### src/rtl/wb_queue_pkg.sv
// Shared types and sizes for the writeback queue: entry layout, pointer/count widths
// and the pointer-to-slot helper.
package wb_queue_pkg;

   localparam int WBQ_DTYPE = 8;
   localparam int WBQ_NREGS = 4;
   localparam int WBQ_DEPTH = 4;

   localparam int ADDR_W = $clog2(WBQ_NREGS);
   localparam int PTR_W  = $clog2(WBQ_DEPTH) + 1;
   localparam int IDX_W  = PTR_W - 1;
   localparam int CNT_W  = $clog2(WBQ_DEPTH + 1);

   typedef struct packed {
      logic [ADDR_W-1:0]    addr;
      logic [WBQ_DTYPE-1:0] data;
   } wbq_entry_t;

   // Pointers carry a wrap bit; the storage slot is the pointer modulo DEPTH.
   function automatic logic [IDX_W-1:0] ptr_idx(input logic [PTR_W-1:0] p);
      return IDX_W'(p % PTR_W'(WBQ_DEPTH));
   endfunction

endpackage

### src/rtl/wbq_lookup.sv
// Youngest-match search over the valid queue entries (head .. head+count-1).
// Later (younger) matches overwrite earlier ones, so the last hit in the scan wins.
module wbq_lookup
   import wb_queue_pkg::*;
#(
   parameter int DEPTH = WBQ_DEPTH
) (
   input  wbq_entry_t           entries [DEPTH],
   input  logic [PTR_W-1:0]     head,
   input  logic [CNT_W-1:0]     count,
   input  logic [ADDR_W-1:0]    lk_addr,
   output logic                 lk_hit,
   output logic [WBQ_DTYPE-1:0] lk_data
);

   always_comb begin
      lk_hit  = 1'b0;
      lk_data = '0;
      for (int i = 0; i < DEPTH; i++) begin
         if ((CNT_W'(i) < count) &&
             (entries[ptr_idx(head + PTR_W'(i))].addr == lk_addr)) begin
            lk_hit  = 1'b1;
            lk_data = entries[ptr_idx(head + PTR_W'(i))].data;
         end
      end
   end

endmodule

### src/rtl/writeback_queue.sv
// Two-pipe result queue feeding a single register-file write port, one drain per cycle.
// Optional WB_QUEUE_BYPASS_EN: enq0 goes straight to the write port when the queue is empty.
module writeback_queue
   import wb_queue_pkg::*;
#(
   parameter int DTYPE = WBQ_DTYPE,
   parameter int NREGS = WBQ_NREGS,
   parameter int DEPTH = WBQ_DEPTH
) (
   input  logic                     clk,
   input  logic                     reset,
   input  logic                     enq0_val,
   output logic                     enq0_rdy,
   input  logic [$clog2(NREGS)-1:0] enq0_addr,
   input  logic [DTYPE-1:0]         enq0_data,
   input  logic                     enq1_val,
   output logic                     enq1_rdy,
   input  logic [$clog2(NREGS)-1:0] enq1_addr,
   input  logic [DTYPE-1:0]         enq1_data,
   output logic                     wr_call,
   output logic [$clog2(NREGS)-1:0] wr_addr,
   output logic [DTYPE-1:0]         wr_data,
   input  logic [$clog2(NREGS)-1:0] lk_addr,
   output logic                     lk_hit,
   output logic [DTYPE-1:0]         lk_data
);

   wbq_entry_t       mem [DEPTH];
   logic [PTR_W-1:0] head, tail, tail1;
   logic [CNT_W-1:0] count, space, n_st;
   logic             fire0, fire1, bypass, store0, drain;
   wbq_entry_t       head_e;

   // Ready is a function of the registered count only; reset forces both low.
   assign space    = CNT_W'(DEPTH) - count;
   assign enq0_rdy = reset && (space >= CNT_W'(1));
   assign enq1_rdy = reset && (space >= CNT_W'(2));

   assign fire0 = enq0_val && enq0_rdy;
   assign fire1 = enq1_val && enq1_rdy;
   assign drain = (count != '0);

`ifdef WB_QUEUE_BYPASS_EN
   assign bypass = fire0 && (count == '0);
`else
   assign bypass = 1'b0;
`endif

   assign store0 = fire0 && !bypass;
   assign n_st   = CNT_W'(store0) + CNT_W'(fire1);
   // Pipe 0 is older: it takes tail, pipe 1 takes the next slot when both store.
   assign tail1  = tail + PTR_W'(store0);

   always_ff @(posedge clk) begin
      if (store0) begin
         mem[ptr_idx(tail)].addr <= enq0_addr;
         mem[ptr_idx(tail)].data <= enq0_data;
      end
      if (fire1) begin
         mem[ptr_idx(tail1)].addr <= enq1_addr;
         mem[ptr_idx(tail1)].data <= enq1_data;
      end
   end

   always_ff @(posedge clk or negedge reset) begin
      if (!reset) begin
         head  <= '0;
         tail  <= '0;
         count <= '0;
      end else begin
         head  <= head + PTR_W'(drain);
         tail  <= tail + PTR_W'(n_st);
         count <= count + n_st - CNT_W'(drain);
      end
   end

   assign head_e = mem[ptr_idx(head)];

   always_comb begin
      wr_call = 1'b0;
      wr_addr = '0;
      wr_data = '0;
`ifdef WB_QUEUE_BYPASS_EN
      if (bypass) begin
         wr_call = 1'b1;
         wr_addr = enq0_addr;
         wr_data = enq0_data;
      end else
`endif
      if (drain) begin
         wr_call = 1'b1;
         wr_addr = head_e.addr;
         wr_data = head_e.data;
      end
   end

   // Same-cycle enqueues are not yet in count, so lookup never sees them.
   wbq_lookup #(.DEPTH(DEPTH)) u_lookup (
      .entries (mem),
      .head    (head),
      .count   (count),
      .lk_addr (lk_addr),
      .lk_hit  (lk_hit),
      .lk_data (lk_data)
   );

endmodule

### config.mk
export PLATFORM = ihp-sg13g2
export DESIGN_NAME = writeback_queue
export DESIGN_NICKNAME = d
export VERILOG_FILES = /design/src/rtl/wb_queue_pkg.sv /design/src/rtl/wbq_lookup.sv /design/src/rtl/writeback_queue.sv
export SDC_FILE = /design/constraint.sdc
export NUM_CORES = 1
export LEC_CHECK = 0
export BUFFER_PORTS_ARGS = -buffer_cell sg13g2_buf_2
export CORE_UTILIZATION = 55
export CTS_CLUSTER_DIAMETER = 150
export DETAILED_ROUTE_END_ITERATION = 8
export PLACE_DENSITY = 0.77
export SYNTH_ARGS = -nofsm -noshare
export SYNTH_HDL_FRONTEND = slang
export SYNTH_SLANG_ARGS = --single-unit
### constraint.sdc
create_clock -name clk -period 4.1 [get_ports clk]
set_input_delay 0.82 -clock clk [delete_from_list [all_inputs] [get_ports clk]]
set_output_delay 0.82 -clock clk [all_outputs]
set_load 0.01 [all_outputs]
**Word level (Yosys, flattened, before mapping)**

Index checks and enable logic that the tools add are counted.

- $lt $le $gt $ge: 14
- Div/mod/pow operators: 0
- Equality and inequality tests: 4
- Bitwise logic cells: 6
- Shift operators: 0
- Reductions and logical operators: 11
- Multiplexer cells: 37
- Add/sub/neg operators: 10
- $mul: 0

Operator list:

| kind | count |
|---|---|
| 40-bit bitwise mux | 4 |
| 10-bit two-way mux | 10 |
| 10-bit binary-select mux with 2-bit select | 4 |
| 10-bit demux with 2-bit select | 4 |
| 40-bit two-way mux | 2 |
| 8-bit two-way mux | 7 |
| 3-bit greater-or-equal comparator (second input constant) | 6 |
| 2-bit NOT with 3-bit output | 6 |
| 1-bit logical AND | 10 |
| 2-bit == test | 4 |
| 3-bit by 2-bit adder with 3-bit output | 2 |
| 1-bit by 3-bit < comparator with 1-bit output (first input constant) | 2 |
| 2-bit by 3-bit < comparator with 1-bit output (first input constant) | 2 |
| 3-bit by 1-bit < comparator with 1-bit output (second input constant) | 2 |
| 1-bit two-way mux | 5 |
| 2-bit adder (second input constant) | 2 |
| 3-bit by 1-bit adder with 3-bit output | 1 |
| 3-bit by 1-bit greater-or-equal comparator with 1-bit output (second input constant) | 1 |
| 3-bit by 2-bit greater-or-equal comparator with 1-bit output (second input constant) | 1 |
| 3-bit nonzero test | 1 |
| 3-bit by 1-bit subtractor with 3-bit output | 1 |
| 3-bit subtractor (first input constant) | 1 |
| 1-bit by 1-bit adder with 2-bit output | 1 |
| 2-bit by 1-bit adder with 2-bit output | 1 |
| 2 further kinds | 2 |

- Word-level logic and storage cells: 93
- Bits in read-only memories: 0
- Latch bits: 0
- Input port bits: 26
- Bits in writable memories: 0
- Flip-flop bits (word level): 49
- Memories: 0

**Longest topological paths before layout**

Gate-level depths: netlist of run 1.

- Word-level depth: 13
- Gate-level depth with buffers: 10

**Hierarchy**

Synthesis of run 1 repeated with hierarchy kept, for this count alone.

- Cell total of the unflattened synthesis: 458
- Area total of the unflattened synthesis: 7272.0 um^2

By module, submodules not included:

| module | cells each | times used | area an instance (um^2) |
|---|---|---|---|
| writeback_queue | 303 | 1 | 5140.1 |
| wbq_lookup | 155 | 1 | 2131.9 |

**Least setup slack after synthesis of run 1**

OpenSTA, ideal clock, no wires.

- Path kind: input to output
- From: in lk_addr[0]
- To: out lk_data[4]
- Data required time: 3280 ps
- Arrival time: 1675 ps
- Stages: 9
- Slack: 1605 ps
- Path buffers: 2
- Path through: buf_8 > nand3b_1 > mux2_1 > o21ai_1 > a21oi_2 > buf_8 > a221oi_1 > a21oi_2 > a21oi_2

- Longest elaborated chain between the ends: 6

RTL lines:

| element | line | RTL |
|---|---|---|
| start, declared | writeback_queue.sv:23 | `input logic [$clog2(NREGS)-1:0] lk_addr,` |
| 2-bit == test | wbq_lookup.sv:21 | `(entries[ptr_idx(head + PTR_W'(i))].addr == lk_addr)) begin` |
| 1-bit logical AND | wbq_lookup.sv:20 | `if ((CNT_W'(i) < count) &&` |
| 8-bit two-way mux (3 in a row) | wbq_lookup.sv:20 |  |
| 8-bit two-way mux * | wbq_lookup.sv:20 |  |
| end, declared | writeback_queue.sv:25 | `output logic [DTYPE-1:0] lk_data` |

Every way passes the cells marked *; elsewhere a longest branch is shown, timed or not.

**Worst setup path after layout of run 1**

Ends and elaborated chain as after synthesis.

==> results.md, run 1 <==
* # clock sinks at 47
* Max Root-Sink Buffers at 2
* Aggregate routed wire length at 11.61 mm
* GR Util Metal2 at 18.73%
* CTS Hold Bufs at 0
* Max-fanout violation count at 0
* Worst setup EP type: output port
* Metal3 global-route usage at 13.04%
* Part of the cycle the worst path needs at 70.23%
* Post-CTS sizing at 0
* Min setup slack post-route at 1.221 ns
* Grt ovf at 0
* IO Port Bufs at 47
* Worst Path Required at 3.28 ns
* Global-route wire length before repair at 19.24 mm
* Area of placed instances at 6946 sq um
* Avg Cell Area, Syn at 15.50 sq um
* Worst path slowest cell: buf_1
* Row count at 28
* GRT busiest layer: Metal2
* CP Max Fanout at 8
* Final setup vio count at 0
* Share of layout cells above drive strength 1 at 14.78%
* I/O pins at 48
* CP max stage delay at 0.19 ns
* GPL Wtd Cong at 0.4737
* DRC Markers at 0
* Die Ht at 144.6 microns
* TNS Setup at 0 ns
* PD cells at 326.4 nW/um^2
* Setup bufs post-CTS at 0
* Drt first pass iters at 4
* Initial Util at 57.25%
* Core area at 11530 sq um
* Commonest non-fill, non-tap cell in the layout: a22oi_1
* Distinct cells, synth at 32
* Seq cells post-synth at 47
* DR WL/cell at 22.28 microns
* Tap Cells at 0
* Total track usage at 7.817%
* Leakage at 307.6 nW
* Synthesized area at 6603 sq um
* Critical Path Source: lk_addr[0]
* Reg-to-reg startpoint: count[2]
* DRT iter0 DRCs at 187
* # H-tree levels at 3
* Startpoint types: primary input
* Minimum clock period at 2.879 ns
* YS warnings at 1
* Unrepaired setup endpoints after global routing: false
* Clock root cell: buf_4
* Syn-to-layout area delta at 7.255%
* Outcome: finished, final reports clean
* Min-Delay Path Class: reg2reg
* Clock latency on the worst-skew pair at 0.23 ns
* Cell area after layout at 7082 sq um
* Register area share after synthesis at 34.88%
* Clock Pin Slew Worst Setup and Hold Paths at 0.04 ns
* Via count at 3065
* Crit path kind: in2out
* Hpwl dp at 9.699 mm
* Diodes inserted at 0
* Die footprint at 20900 sq um
* Fin nets at 548
* DIE WIDTH at 144.6 microns
* Clock skew at 0.005497 ns
* Drt via density at 5.883
* VDD IR-drop max at 2.729 mV
* Pin count of the biggest net entering global routing at 9
* Vias in the first global route at 3205
* Relative slew slack at 86.13%
* Final Hold Fails at 0
* Buf/Inv on CP at 4
* Syn Inst Count at 426
* Top Family by Delay on Critical Path: buffers and inverters
* Worst Path Arrival at 2.06 ns
* CTS tree: built
* Metal4 usage at 0.1753%
* Hold Crit Start: mem[14]
* Number of max-cap violations at 0
* Pins Over Slew Limit at 0
* Worst slew pin tran at 0.3477 ns
* FMAX at 347.3 MHz
* Commonest cells after routing, fill and taps aside: a22oi_1 (48), dfrbpq_1 (47), buf_2 (47)
* CTS buffer count at 9
* CP Cell Sequence: buf_2 > nand3b_1 > mux2_1 > o21ai_1 > and2_1 > buf_1 > buf_1 > a221oi_1 > a21oi_2 > a21oi_2 > buf_2
* Antenna violations before repair at 0
* Pre-CTS setup slack at 1.234 ns
* Final antenna-violating net count at 0
## logic make-up after synthesis
kind of cell | synth area share [%]
xor+xnor | 2.639
compound gates | 23.83
flops | 34.88
simple gates | 13.85
mux | 11.71
buf+inv | 12.97
other cells | 0.1100
## per-stage QoR
| stage | hold WS, ns | instances | util, % | total power, mW |
|---|---|---|---|---|
| after floorplan | 0.2927 | 465 | - | 1.976 |
| after global placement | 0.3078 | 511 | 60.23 | 2.094 |
| after detailed placement | 0.3188 | 511 | 60.23 | 2.140 |
| after CTS | 0.3306 | 521 | 61.41 | 2.319 |
| after global routing | 0.3541 | 521 | 61.41 | 2.479 |
| final | 0.3267 | 521 | 61.41 | 2.311 |
## registers in the layout (all words and copies together) (netlist names)
signal / count
count: 3
mem: 40
tail: 2
head: 2
## worst reg2reg max path: stages, from the launching register on
cell	delay, ns
dfrbpq_1	0.22
buf_1	0.16
a21oi_2	0.15
and2_1	0.14
nand3_1	0.31
a21oi_1	0.23
or2_1	0.17
buf_1	0.18
o21ai_1	0.09
## cell type report
type | count | area (sq um)
Sequential cell | 47 | 2302
Multi-Input combinational cell | 304 | 3436
Clock buffer | 9 | 130.6
Inverter | 36 | 221.4
Clock inverter | 1 | 5.443
Timing Repair Buffer | 84 | 694.9
Tie cell | 40 | 290.3
Fill cell | 644 | 4451
## cell usage after synthesis, drive strengths merged
cell    instances  share of area [%]
a21oi          49                8.2
a22oi          48                7.9
dfrbpq         47                 35
o21ai          42                5.8
buf            38                9.6
inv            36                3.4
mux2           32                8.8
nand2          32                3.5
nor2           16                1.8
and2           13                1.8
nand2b         10                1.4
nor2b          10                1.4
a221oi          8                1.8
nand3           8                1.1
nor3            7               0.96
xnor2           6                1.3
xor2            6                1.3
mux4            5                2.9
nand3b          3               0.58
or2             3               0.41
and3            2               0.38
or3             2               0.38
a21o            1               0.19
and4            1               0.22
tiehi           1               0.11
## layer usage
metal	routed length (microns)	part of all wire [%]
Metal5	14	0.12
Metal4	234	2.0
Metal3	5604	48
Metal2	5756	50
## report_power, final
part	internal [mW]	switching, mW
logic	0.541	0.566
registers	0.907	0.120
clock network	0.0814	0.0955
## final timing paths
check                              to  cells past startpoint  slack, ns
max                        lk_data[4]                     11       1.22
min                           mem[14]                      2       0.33
max reg2reg                   mem[34]                      8       2.34
min reg2reg                   mem[14]                      2       0.33
max in group asynchronous     head[0]                      2       3.09
min in group asynchronous     tail[1]                      1       0.78
Note: power is estimated with default switching activity, not from simulation.
==> run 2, diff against run 1 <==
==> constraint.sdc (replaced) <==
create_clock -name clk -period 3.01 [get_ports clk]
set_input_delay 0.602 -clock clk [delete_from_list [all_inputs] [get_ports clk]]
set_output_delay 0.602 -clock clk [all_outputs]
set_load 0.01 [all_outputs]
==> results.md, run 2 (synthesized netlist as in run 1, its figures left out) <==
* Switch Pwr at 1.071 mW (+37%)
* VDD IR-drop max at 4.015 mV (+47%)
* I/O pins at 48 (unchanged)
* R2r endpoint: mem[22]
* PD cells at 445.7 nW/um^2 (+37%)
* # clock sinks at 47 (unchanged)
* Footprint of the multi-input gates at 3436 sq um (unchanged)
* DRC Markers at 0 (unchanged)
* Worst Path Required at 2.41 ns (-0.87 ns)
* WHS at 0.3283 ns (+0.001671 ns)
* Gate power share at 48.0% (about the same)
* Reg2reg setup slack at 1.41 ns (-0.93 ns)
* Total Power at 3.157 mW (+37%)
* CP Max Fanout at 8 (unchanged)
* # H-tree levels at 3 (unchanged)
* Hold Crit Start: mem[16]
* Worst r2r path cells at 8 (unchanged)
* Syn-to-layout area delta at 7.282% (about the same)
* Max-fanout violation count at 0 (unchanged)
* Core area at 11530 sq um (unchanged)
* Via count at 3154 (+2.9%)
* CTS Hold Bufs at 0 (unchanged)
* GPL Wtd Cong at 0.4737 (unchanged)
* Die Ht at 144.6 microns (unchanged)
* Worst slew pin tran at 0.3117 ns (-0.03600 ns)
* Aggregate routed wire length at 11.90 mm (+2.5%)
* TNS Setup at 0 ns (unchanged)
* Grt ovf at 0 (unchanged)
* Relative slew slack at 87.57% (+1.4 points)
* Clock root cell: buf_4
* Seq pwr share at 44.3% (-0.2 points)
* Final setup vio count at 0 (unchanged)
* Fill cells at 638 (-0.93%)
* DRT iter0 DRCs at 248 (+33%)
* Clock Pin Slew Worst Setup and Hold Paths at 0.04 ns (about the same)
* Setup bufs post-CTS at 0 (unchanged)
* DR WL/cell at 22.84 microns (+2.5%)
* Post-CTS sizing at 0 (unchanged)
* Initial Util at 57.25% (unchanged)
* Die footprint at 20900 sq um (unchanged)
* FMAX at 383.1 MHz
* Net Sw Frac at 33.94% (+0.13 points)
* Critical Path Source: head[1]
* Internal at 2.085 mW (+36%)
* Tap Cells at 0 (unchanged)
* Startpoint types: flip-flop
* Min-Delay Path Class: reg2reg
* Drt via density at 6.054 (+2.9%)
* Final Hold Fails at 0 (unchanged)
* Global-route wire length before repair at 19.83 mm (+3.1%)
* Total track usage at 8.068% (+0.25 points)
* CTS buffer count at 9 (unchanged)
* Clock share of power at 7.7% (about the same)
* Largest regs: mem: 40 flops, count: 3 flops
* Clock latency on the worst-skew pair at 0.23 ns (about the same)
* Hold Path Stages at 2 (unchanged)
* Hold Path End: mem[16]
* Max reg flops at 40 (unchanged)
* Row count at 28 (unchanged)
* Pins Over Slew Limit at 0 (unchanged)
* Clock skew at 0.004793 ns (-0.0007037 ns)
* Pin count of the biggest net entering global routing at 9 (unchanged)
* CTS tree: built
* Hpwl dp at 9.903 mm (+2.1%)
* Fin nets at 548 (unchanged)
* Final antenna-violating net count at 0 (unchanged)
* Vias in the first global route at 3320 (+3.6%)
* Drt first pass iters at 4 (unchanged)
* Reg-to-reg startpoint: count[2]
* Number of max-cap violations at 0 (unchanged)
* Leakage at 307.7 nW (about the same)
* Part of the cycle the worst path needs at 86.71%
* Minimum clock period at 2.610 ns
* Reg with most FFs: mem
* Max Root-Sink Buffers at 2 (unchanged)
* Commonest cells after routing, fill and taps aside: a22oi_1 (48), buf_2 (48), dfrbpq_1 (47)
* Diodes inserted at 0 (unchanged)
* Placed Instances at 511 (unchanged)
* Crit path kind: reg2out
* Unrepaired setup endpoints after global routing: false
* Share of layout cells above drive strength 1 at 14.97% (+0.19 points)
* Finished Layout Cells at 521 (unchanged)
* Reg area at 2302 sq um (unchanged)
* DIE WIDTH at 144.6 microns (unchanged)
* Antenna violations before repair at 0 (unchanged)
* Worst Path Arrival at 2.01 ns (-0.05 ns)
* IO Port Bufs at 47 (unchanged)
* Outcome: finished, final reports clean
* Worst setup EP type: output port
run 2: through the flow:
stage / utilization (%) / instance area, sq um / setup slack, ns
final: 61.42 / 7083 / 0.3999
after global placement: 60.24 / 6947 / 0.6268
after CTS: 61.42 / 7083 / 0.3927
after detailed placement: 60.24 / 6947 / 0.5411
after global routing: 61.42 / 7083 / 0.2162
after floorplan: - / 6886 / 0.9514
run 2: area by class of cell:
type                            instances  share of cell area, %
Clock buffer                            9                  1.844
Clock inverter                          1                0.07684
Inverter                               36                  3.125
Multi-Input combinational cell        304                  48.51
Sequential cell                        47                  32.51
Tie cell                               40                  4.098
Timing Repair Buffer                   84                  9.836
run 2: how the worst max path moves through the flow:
stage | slack, ns | endpoint | cells after the start
after floorplan | 0.95 | lk_data[4] | 9
after global placement | 0.63 | lk_data[1] | 11
after detailed placement | 0.54 | lk_data[4] | 11
after CTS | 0.39 | lk_data[4] | 11
after global routing | 0.22 | lk_data[4] | 11
final | 0.40 | lk_data[4] | 11
run 2: metal layers:
layer | vias to the layer above | global-route usage (%) | routed length [microns]
Metal3 | 78 | 13.01 | 5708
Metal1 | 1697 | - | -
Metal4 | 2 | 0.1972 | 354
Metal2 | 1377 | 19.92 | 5834
Metal5 | - | 0 | 2
run 2: power by group through the flow:
stage | Sequential [mW] | Clock (mW) | Combinational (mW)
after floorplan | 1.33 | 0 | 1.36
after global placement | 1.40 | 0 | 1.46
after detailed placement | 1.41 | 0 | 1.52
after CTS | 1.40 | 0.246 | 1.52
after global routing | 1.43 | 0.273 | 1.69
final | 1.40 | 0.243 | 1.51
run 2: worst max-delay path, cell delays in order, from the launching register on:
cell and delay [ns]:
dfrbpq_1 0.29, buf_2 0.20, mux2_1 0.21, mux2_1 0.15
o21ai_1 0.08, and2_1 0.12, buf_1 0.14, buf_1 0.16
a221oi_1 0.21, a21oi_2 0.06, a21oi_2 0.07, buf_2 0.10
==> run 3, diff against run 2 <==
--- a/config.mk
+++ b/config.mk
@@ -9,7 +9,8 @@
 export CORE_UTILIZATION = 55
 export CTS_CLUSTER_DIAMETER = 150
 export DETAILED_ROUTE_END_ITERATION = 8
-export PLACE_DENSITY = 0.77
+export PLACE_DENSITY = 0.76
 export SYNTH_ARGS = -nofsm -noshare
 export SYNTH_HDL_FRONTEND = slang
+export SYNTH_HIERARCHICAL = 1
 export SYNTH_SLANG_ARGS = --single-unit
==> results.md, run 3 <==
* Fill cells at 662 (+3.8%)
* Drt first pass iters at 4 (unchanged)
* Min-Delay Path Class: reg2reg
* Clock skew at 0.008124 ns (+0.003332 ns)
* Clock Pin Slew Worst Setup and Hold Paths at 0.04 ns (about the same)
* Unrepaired setup endpoints after global routing: false
* Post-CTS sizing at 0 (unchanged)
* Relative slew slack at 80.75% (-6.8 points)
* Minimum clock period at 2.583 ns (-0.02721 ns)
* Reg-to-reg startpoint: count[0]
* CTS Hold Bufs at 0 (unchanged)
* Worst path slowest cell: dfrbpq_1
* PD cells at 459.0 nW/um^2 (+3.0%)
* Via count at 3648 (+16%)
* Grt ovf at 0 (unchanged)
* Final setup vio count at 0 (unchanged)
* Most used cell, CP: buf_1
* Min setup slack post-route at 0.4271 ns (+0.02721 ns)
* Number of max-cap violations at 0 (unchanged)
* Pre-CTS setup slack at 0.6353 ns (+0.09412 ns)
* YS warnings at 4 (+3)
* Placed Instances at 549 (+7.4%)
* Aggregate routed wire length at 14.11 mm (+19%)
* Diodes inserted at 0 (unchanged)
* Drt via density at 6.526 (+7.8%)
* Part of the cycle the worst path needs at 85.81% (-0.90 points)
* Largest regs: mem: 40 flops, count: 3 flops
* Max Root-Sink Buffers at 2 (unchanged)
* Avg Cell Area, Syn at 15.82 sq um (+2.1%)
* Final antenna-violating net count at 0 (unchanged)
* Vias in the first global route at 3684 (+11%)
* Synthesized area at 7200 sq um (+9.0%)
* Max reg flops at 40 (unchanged)
* Leakage at 321.4 nW (+4.4%)
* Die Ht at 149.4 microns (+3.4%)
* Die footprint at 22320 sq um (+6.8%)
* Internal at 2.374 mW (+14%)
* CTS tree: built
* Initial Util at 57.73% (+0.48 points)
* Commonest non-fill, non-tap cell in the layout: o21ai_1
* Commonest cells after routing, fill and taps aside: o21ai_1 (61), nand3_1 (52), mux2_1 (48), buf_1 (48)
* Worst slew pin tran at 0.4827 ns (+0.1709 ns)
* WHS at 0.3412 ns (+0.01284 ns)
* Row count at 29 (+3.6%)
* Fin nets at 586 (+6.9%)
* Global-route wire length before repair at 22.56 mm (+14%)
* Final Hold Fails at 0 (unchanged)
* DRC Markers at 0 (unchanged)
* Worst setup EP type: output port
* Syn-to-layout area delta at 10.31%
* CP Cell Sequence: buf_1 > mux2_1 > xnor2_1 > a22oi_1 > or2_1 > buf_1 > nand2b_2 > buf_1 > a221oi_1 > a21oi_1 > buf_2
* Crit path kind: reg2out
* Cell area after layout at 7942 sq um (+12%)
* DIE WIDTH at 149.4 microns (+3.4%)
* CTS buffer count at 9 (unchanged)
* Total track usage at 8.753% (+0.69 points)
* Pin count of the biggest net entering global routing at 9 (unchanged)
* VDD IR-drop max at 6.206 mV (+55%)
* Hold Crit Start: mem[17]
* Hpwl dp at 11.62 mm (+17%)
* FMAX at 387.2 MHz (+1.1%)
* Critical Path Source: head[1]
* I/O pins at 48 (unchanged)
* TNS Setup at 0 ns (unchanged)
* CP Max Fanout at 8 (unchanged)
* Setup bufs post-CTS at 0 (unchanged)
* Max-fanout violation count at 0 (unchanged)
* Startpoint types: flip-flop
* Finished Layout Cells at 559 (+7.3%)
* Syn Inst Count at 455 (+6.8%)
* DR WL/cell at 25.24 microns (+10%)
* # clock sinks at 47 (unchanged)
* DRT iter0 DRCs at 264 (+6.5%)
* Clock latency on the worst-skew pair at 0.23 ns (about the same)
* Pins Over Slew Limit at 0 (unchanged)
* Outcome: finished, final reports clean
* Clock share of power at 6.6% (-1.1 points)
* Switch Pwr at 1.271 mW (+19%)
* Antenna violations before repair at 0 (unchanged)
* IO Port Bufs at 47 (unchanged)
* Worst Path Required at 2.41 ns (about the same)
* Clock root cell: buf_4
* Share of layout cells above drive strength 1 at 11.27% (-3.7 points)
* Core area at 12470 sq um (+8.1%)
* Area of placed instances at 7806 sq um (+12%)
* Worst Path Arrival at 1.98 ns (-0.03 ns)
* GPL Wtd Cong at 0.5044 (+6.5%)
* CP max stage delay at 0.28 ns (about the same)
* Seq pwr share at 40.9% (-3.4 points)
* Gate power share at 52.5% (+4.5 points)
* # H-tree levels at 3 (unchanged)
* Reg with most FFs: mem
* Net Sw Frac at 34.86% (+0.93 points)
* Tap Cells at 0 (unchanged)
-- run 3: changes by cell type in the layout (fill, tap and decap cells not counted), sizes merged, moves of 11 or more --
cell,delta
nand3,+44
inv,-28
a21oi,-18
mux2,+16
o21ai,+19
a21o,+38
buf,+11
a22oi,-44
-- run 3: per-stage QoR --
stage                     total power [mW]  util [%]
after global routing                 3.888     63.68
after detailed placement             3.398     62.59
after floorplan                      2.969         -
after global placement               3.328     62.59
final                                3.645     63.68
after CTS                            3.646     63.68
-- run 3: final timing paths --
check | slack (ns) | end | cells past startpoint
min in group asynchronous | 0.59 | tail[0] | 1
max in group asynchronous | 2.12 | head[1] | 2
worst min-delay path | 0.34 | mem[17] | 1
worst max register to register | 1.16 | mem[14] | 8
worst max-delay path | 0.43 | lk_data[2] | 11
worst min register to register | 0.34 | mem[17] | 1
-- run 3: layout make-up --
| cell class | instances | area [sq um] | area share (%) |
|---|---|---|---|
| clock buffer | 9 | 130.6 | 1.645 |
| clock inverter | 1 | 5.443 | 0.06854 |
| inverter | 8 | 43.55 | 0.5483 |
| multi-input combinational | 359 | 4394 | 55.33 |
| sequential | 47 | 2302 | 28.99 |
| tie | 40 | 290.3 | 3.655 |
| timing repair buffer | 95 | 774.7 | 9.756 |
-- run 3: critical path: cells and delay by family, from the launching register on --
kind / cells / cell delay [ns]
DFF: 1 / 0.28
xor gates and xnor gates: 1 / 0.12
muxes: 1 / 0.20
buffers and inverters: 4 / 0.63
and+or+nand+nor: 2 / 0.23
AOI/OAI and AO/OA: 3 / 0.29
-- run 3: layer usage --
metal	up-vias	GRT usage, %	routed length [microns]
Metal1	1893	-	-
Metal5	-	0	0
Metal4	0	0	503
Metal2	1646	20.54	6859
Metal3	109	15.03	6743
-- run 3: power by group through the flow --
stage	Clock (mW)	Combinational (mW)	Sequential, mW
final	0.241	1.92	1.49
after global routing	0.272	2.09	1.53
after CTS	0.250	1.91	1.49
after detailed placement	0	1.90	1.50
after global placement	0	1.85	1.48
after floorplan	0	1.58	1.39
